## config.mk

```make
export PLATFORM = ihp-sg13g2
export DESIGN_NAME = alu_arbiter
export DESIGN_NICKNAME = d
export VERILOG_FILES = /design/src/rtl/alu_arbiter_pkg.sv /design/src/rtl/alu_arbiter_rr_arbiter.sv /design/src/rtl/alu_arbiter.sv
export SDC_FILE = /design/constraint.sdc
export NUM_CORES = 1
export LEC_CHECK = 0
export ABC_AREA = 1
export BUFFER_PORTS_ARGS = -buffer_cell sg13g2_buf_2
export CAP_MARGIN = 20
export CORE_MARGIN = 20
export CORE_UTILIZATION = 51
export DETAILED_ROUTE_END_ITERATION = 7
export PLACE_DENSITY = 0.86
export SLEW_MARGIN = 20
export SYNTH_ARGS = -nofsm -noshare
export SYNTH_HDL_FRONTEND = slang
export SYNTH_SLANG_ARGS = --single-unit
```

## constraint.sdc

```tcl
create_clock -name Clock -period 3.2 [get_ports Clock]
set_clock_uncertainty 0.1 [all_clocks]
set_input_delay 0.32 -clock Clock [delete_from_list [all_inputs] [get_ports Clock]]
set_output_delay 0.32 -clock Clock [all_outputs]
set_load 0.03 [all_outputs]
```

## src/rtl/alu_arbiter_pkg.sv

```systemverilog
// Shared types and constants for the two-requester ALU sequencing controller.
package alu_arbiter_pkg;

  // Controller phases: waiting, ALU settling, response pending.
  typedef enum logic [1:0] {
    IDLE = 2'd0,
    EXEC = 2'd1,
    RESP = 2'd2
  } state_t;

  // Number of requesters sharing the ALU.
  localparam int NUM_REQ = 2;

  // Bit positions inside the 7-bit flag word.
  localparam int FLAG_CARRY    = 0;
  localparam int FLAG_ZERO     = 1;
  localparam int FLAG_NEGATIVE = 2;
  localparam int FLAG_OVERFLOW = 3;
  localparam int FLAG_EQUAL    = 4;
  localparam int FLAG_LESS     = 5;
  localparam int FLAG_GREAT    = 6;
  localparam int FLAG_W        = 7;

endpackage

```

## src/rtl/alu_arbiter_rr_arbiter.sv

```systemverilog
// Two-input round-robin picker. A lone requester always wins; on a tie the
// requester named by ptr wins. The pointer register lives in the parent.
module rr_arbiter
  import alu_arbiter_pkg::*;
(
  input  logic [NUM_REQ-1:0] req,
  input  logic               ptr,
  output logic [NUM_REQ-1:0] grant
);

  // One-hot grant selection.
  always_comb begin
    grant = '0;
    case (req)
      2'b01:   grant = 2'b01;
      2'b10:   grant = 2'b10;
      2'b11:   grant = ptr ? 2'b10 : 2'b01;
      default: grant = '0;
    endcase
  end

endmodule

```

## src/rtl/alu_arbiter.sv

```systemverilog
// Shares one combinational ALU between two requesters: round-robin grant,
// registered ALU operands, one settling cycle, then a held response.
module alu_arbiter
  import alu_arbiter_pkg::*;
#(
  parameter int WIDTH = 8
) (
  input  logic                          Clock,
  input  logic                          Reset,
  input  logic [NUM_REQ-1:0]            ReqValid,
  output logic [NUM_REQ-1:0]            ReqReady,
  input  logic [NUM_REQ-1:0][WIDTH-1:0] ReqA,
  input  logic [NUM_REQ-1:0][WIDTH-1:0] ReqB,
  input  logic [NUM_REQ-1:0][4:0]       ReqOp,
  output logic [NUM_REQ-1:0]            RspValid,
  input  logic [NUM_REQ-1:0]            RspReady,
  output logic [WIDTH-1:0]              RspResult,
  output logic [FLAG_W-1:0]             RspFlags,
  output logic [WIDTH-1:0]              AluA,
  output logic [WIDTH-1:0]              AluB,
  output logic [4:0]                    AluOpcode,
  input  logic [WIDTH-1:0]              AluResult,
  input  logic [FLAG_W-1:0]             AluFlags
);

  state_t               state_reg, state_next;
  logic                 ptr_reg;
  logic                 owner_reg;
  logic [NUM_REQ-1:0]   grant;
  logic                 grant_idx;
  logic                 accept;
  logic                 rsp_done;

  rr_arbiter u_rr (
    .req   (ReqValid),
    .ptr   (ptr_reg),
    .grant (grant)
  );

  // Grant is one-hot, so bit 1 alone identifies the winner.
  assign grant_idx = grant[1];

  // Ready is offered only while idle and never during reset.
  assign ReqReady = ((state_reg == IDLE) && !Reset) ? grant : '0;
  assign accept   = |(ReqValid & ReqReady);
  assign rsp_done = (state_reg == RESP) && RspReady[owner_reg];

  // Only the owner's response valid is raised; the other bit stays low.
  genvar gi;
  generate
    for (gi = 0; gi < NUM_REQ; gi++) begin : g_rsp_valid
      assign RspValid[gi] = (state_reg == RESP) && (owner_reg == 1'(gi));
    end
  endgenerate

  // State register.
  always_ff @(posedge Clock or posedge Reset) begin
    if (Reset) state_reg <= IDLE;
    else       state_reg <= state_next;
  end

  // Next-state logic: accept -> one settling cycle -> wait for owner's ready.
  always_comb begin
    state_next = state_reg;
    case (state_reg)
      IDLE:    if (accept) state_next = EXEC;
      EXEC:    state_next = RESP;
      RESP:    if (rsp_done) state_next = IDLE;
      default: state_next = IDLE;
    endcase
  end

  // Owner is captured on accept; pointer moves past the owner on completion.
  always_ff @(posedge Clock or posedge Reset) begin
    if (Reset) begin
      ptr_reg   <= 1'b0;
      owner_reg <= 1'b0;
    end else begin
      if (accept)   owner_reg <= grant_idx;
      if (rsp_done) ptr_reg   <= ~owner_reg;
    end
  end

  // ALU operands latch on accept; result and flags latch leaving EXEC.
  always_ff @(posedge Clock or posedge Reset) begin
    if (Reset) begin
      AluA      <= '0;
      AluB      <= '0;
      AluOpcode <= '0;
      RspResult <= '0;
      RspFlags  <= '0;
    end else begin
      if (accept) begin
        AluA      <= ReqA[grant_idx];
        AluB      <= ReqB[grant_idx];
        AluOpcode <= ReqOp[grant_idx];
      end
      if (state_reg == EXEC) begin
        RspResult <= AluResult;
        RspFlags  <= AluFlags;
      end
    end
  end

endmodule

```

======== After elaboration in Yosys (flattened, before gate mapping) ========
Index checks and enable logic that the tools add are counted.
word-level totals
  register bits ........................... 40
  input bits .............................. 63
cells by class
  reduce and logical (&&, ||, !) cells .... 8
  magnitude comparators ................... 2
  equality and inequality tests ........... 7
  bitwise operators ....................... 2
  multiplexer cells ....................... 14
operator list
  operator            number
  $mux 8              4
  $pmux 2 s3          2
  $mux 5              2
  $mux 2              4
  $eq 2x2->1 const B  3
  $eq 2x1->1 const B  2
  $logic_and 1x1->1   4
  $lt 1x2->1 const B  2
  $ne 2x2->1 const B  2
  $and 2x2->2         1
  $logic_not 2->1     1
  $mux 1              2
  $reduce_and 2->1    1
  $reduce_or 2->1     1
  $logic_not 1->1     1
  $not 1->1           1

======== Depth between registers and ports, before layout ========
  word-level depth ........................ 7
  depth in mapped cells ................... 8
  depth with buffers taken out ............ 7

======== By module ========
A second synthesis with hierarchy kept.
second synthesis, totals
  cell total of the unflattened synthesis .. 179
  area, all modules ....................... 3590.7 um2
modules (own cells, without submodules)
  module       seq. area each (um2)  instances  cells each  area each (um2)
  alu_arbiter  1959.6                1          174         3536.3
  rr_arbiter   0.0                   1          5           54.4

======== Least setup slack after synthesis ========
OpenSTA, ideal clock, no wires.
  kind .................................... input to output
  start point ............................. input ReqValid[0]
  end point ............................... output ReqReady[1]
  slack ................................... 2.003 ns
  data required time ...................... 2.780 ns
  path buffers ............................ 1
  stages on the path ...................... 6
  arrival ................................. 0.777 ns
  cells stage by stage .................... inv_2 > nand2_2 > nand2_2 > nand2_2 > buf_2 > inv_1
on the way
  longest elaborated chain between the ends .. 3
RTL lines
  what                                      RTL line                      text
  start, declared                           alu_arbiter.sv:10             input logic [NUM_REQ-1:0] ReqValid,
  $eq 2x2->1 or $eq 2x1->1 (tied branches)  alu_arbiter_rr_arbiter.sv:14  case (req)
  $pmux 2 s3 *                              alu_arbiter_rr_arbiter.sv:14
  $mux 2 *                                  alu_arbiter.sv:44             assign ReqReady = ((state_reg == IDLE) && !Reset) ? grant : '0;
  end, declared                             alu_arbiter.sv:11             output logic [NUM_REQ-1:0] ReqReady,
Every way passes the cells marked *; elsewhere a longest branch is shown, timed or not.

======== Worst setup path in the final report ========
  start point ............................. register ptr_reg
  end point ............................... output ReqReady[1]
on the way
  longest elaborated chain between the ends .. 3
RTL lines
  what                    RTL line                      text
  start, declared         alu_arbiter.sv:27             logic ptr_reg;
  start signal, assigned  alu_arbiter.sv:80             if (rsp_done) ptr_reg <= ~owner_reg;
  $mux 2                  alu_arbiter_rr_arbiter.sv:17  2'b11: grant = ptr ? 2'b10 : 2'b01;
  $pmux 2 s3              alu_arbiter_rr_arbiter.sv:14
  $mux 2                  alu_arbiter.sv:44
No other way between the ends.

==> summary.txt <==
Share of layout cells above drive strength 1: 35.7%
Critical path type: reg -> out
Antenna cells: 0
Count leader, synth: nand2_1
Die Outline Area: 15,300 sq um
Root Buffer: buf_4
Pin count of the biggest net entering global routing: 9
Synthesized net count: 282
Initial core utilization: 54.1%
Post-synthesis simple-gate area fraction: 32.2%
Initial DRC count: 94
Post-synth cell types: 16
# rows: 21
Top Registers: AluA x8, AluB x8, RspResult x8
PD cells: 433 nW/um^2
Sw Share: 31.1%
CTS tree: done
Post-route DRC: 0
Syn Area/Cell: 16.4 sq um
DR vias: 1,793
CP endpoint kind: primary output
Hold Crit Class: in -> reg
Max-fanout violation count: 0
Congestion Overflow GR: 0
Total Wirelength: 8.29 mm
Cts hold-fix bufs: 0
Int Pwr: 0.00139 W
Critical path's most frequent cell: nand2_2
Layout Utilization: 70.3%
Slew headroom: 91.3%
Top cell type's share of synthesized area: 54.7%
Crit-path max cell delay: 210 ps
Post-synthesis mux area share: 7.59%
Layout Cells excl Fill: 339
Final period utilization: 46.0%
Post-synthesis compound-gate area fraction: 0.506%
Slowest cell on crit path: dfrbpq_1
RSZ-0062 raised after global routing: false
Top post-synthesis cells by area: dfrbpq_1, nand2_1, nand3_1
Post-synth top flop: dfrbpq_1
Cell taking the most area after synthesis: dfrbpq_1
Vias in the first global route: 1,930
Logic pwr share: 36.8%
Max-cap viol count: 0
XOR/XNOR Fraction of Synth Area: 0%
Post-route setup slack: 1730 ps
Synth warn: 1
Worst-skew pair later-pin latency: 220 ps
Tap Cells: 0
Detailed Place HPWL: 7.08 mm
Crit path required time: 2780 ps
Core box area: 6630 sq um
Post-CTS Resized: 0
Synth Cell Area: 3590 sq um
Run status: complete, no violations
Startpoint types: register
Setup TNS Final: 0 ps
First-pass GRT wire length: 12.9 mm
Initial antenna violation count: 0
Reg clk slew, reported paths: 40 ps
Htree depth: 3
Slew at the pin closest to its max-slew limit: 218 ps
I/O pin total: 103
Peak supply drop: 4.21 mV
Avg WL per Cell: 24.5 um
Postcts setup bufs: 0
Power share of the sequential group: 53.1%
Max clock buf depth: 2
Vias/cell: 5.29
Clock Sinks: 40
Post-route ant nets: 0
Placed cell area: 4530 sq um
Largest family of logic cells by synthesized area: simple AND/OR/NAND/NOR gates
DP Worst Slack: 1760 ps
Final instance area: 4660 sq um
Nets: 404
P&R area growth vs syn: 29.9%
Worst-path fanout max: 8
Synthesized instance count: 219
Seq/Total Area, Yosys: 54.7%
Number of synthesized register bits: 40
Fin. Hold Viols: 0
DRT Pass-1 Iters: 4
Final Max Slew Viols: 0
Min cycle time layout: 1470 ps
Placed Instances: 330
Psw: 0.000627 W
Top post-synthesis cells by count: nand2_1, nand3_1, dfrbpq_1, mux2_1, nand2_2
Endpoints failing setup: 0
Num CTS Buffers: 9
Crit path cell chain: nand2_2 -> nand2_2 -> nand2_2 -> buf_1 -> inv_1 -> buf_2
Die H: 124 um
Leakage: 152 nW
Worst EP arrival: 1050 ps
Tot GR Track Use: 7.60%
Clock network fraction of total power: 10.1%
Port-buffer cells: 102
GPL Wtd Cong: 0.552
Die X: 124 um
Maximum clock rate: 680 MHz
-- per-stage QoR --
stage / hold WS, ps / power [W]
after floorplan: 186 / 0.00156
after global placement: 189 / 0.00182
after detailed placement: 196 / 0.00183
after CTS: 186 / 0.00204
after global routing: 170 / 0.00212
final: 195 / 0.00202
-- metal layers --
layer | up-vias | global-route usage [%] | wire length, um | part of all wire (%)
Metal5 | - | 0 | 0 | 0
Metal4 | 0 | 0 | 202 | 2.4
Metal3 | 32 | 11.4 | 3640 | 44
Metal2 | 770 | 20.1 | 4450 | 54
Metal1 | 991 | - | - | -
-- worst paths after layout --
| check | start | endpoint | slack, ps | depth (start not counted) |
|---|---|---|---|---|
| setup / recovery | ptr_reg | ReqReady[1] | 1730 | 6 |
| hold / removal | AluFlags[2] | RspFlags[2] | 200 | 2 |
| setup reg to reg | state_reg[0] | AluB[2] | 1890 | 7 |
| hold reg to reg | AluOpcode[2] | AluOpcode[2] | 200 | 2 |
| max in group asynchronous | Reset | RspFlags[1] | 2130 | 4 |
| min in group asynchronous | Reset | owner_reg | 340 | 2 |
-- area by class of cell --
type / count / area (sq um)
fill: 330 / 1970
clock buffer: 9 / 131
timing repair buffer: 124 / 1090
inverter: 6 / 36.3
multi-input combinational: 160 / 1450
sequential: 40 / 1960
-- power groups by stage --
stage / registers (W) / clock network (W) / logic, W
finish: 0.00107 / 0.000203 / 0.000743
global route: 0.00109 / 0.000225 / 0.000807
CTS: 0.00108 / 0.000208 / 0.000754
detailed placement: 0.00108 / 0 / 0.000750
global placement: 0.00108 / 0 / 0.000740
floorplan: 0.00126 / 0 / 0.000302
-- cells in the final DEF, fill, tap and decap left out --
cell / n
buf_2: 102
nand2_1: 88
nand3_1: 44
dfrbpq_1: 40
buf_1: 22
mux2_1: 15
buf_4: 9
nand2_2: 7
inv_1: 4
inv_2: 2
nor3_1: 2
nor3_2: 1
a21oi_1: 1
o21ai_1: 1
nor2_1: 1
-- critical path, delay by kind of cell, from the launching register on --
kind | cells | cell delay (ps)
buf+inv | 3 | 290
simple gates | 3 | 320
flops | 1 | 210
-- logic make-up (layout without fill, tap and decap cells) --
| group | Yosys count | after routing |
|---|---|---|
| AO/OA/AOI/OAI | 2 | 2 |
| AND/OR/NAND/NOR | 143 | 143 |
| multiplexers | 15 | 15 |
| buffers and inverters | 19 | 139 |
| flip-flops | 40 | 40 |
(Power assumes the default switching activity.)
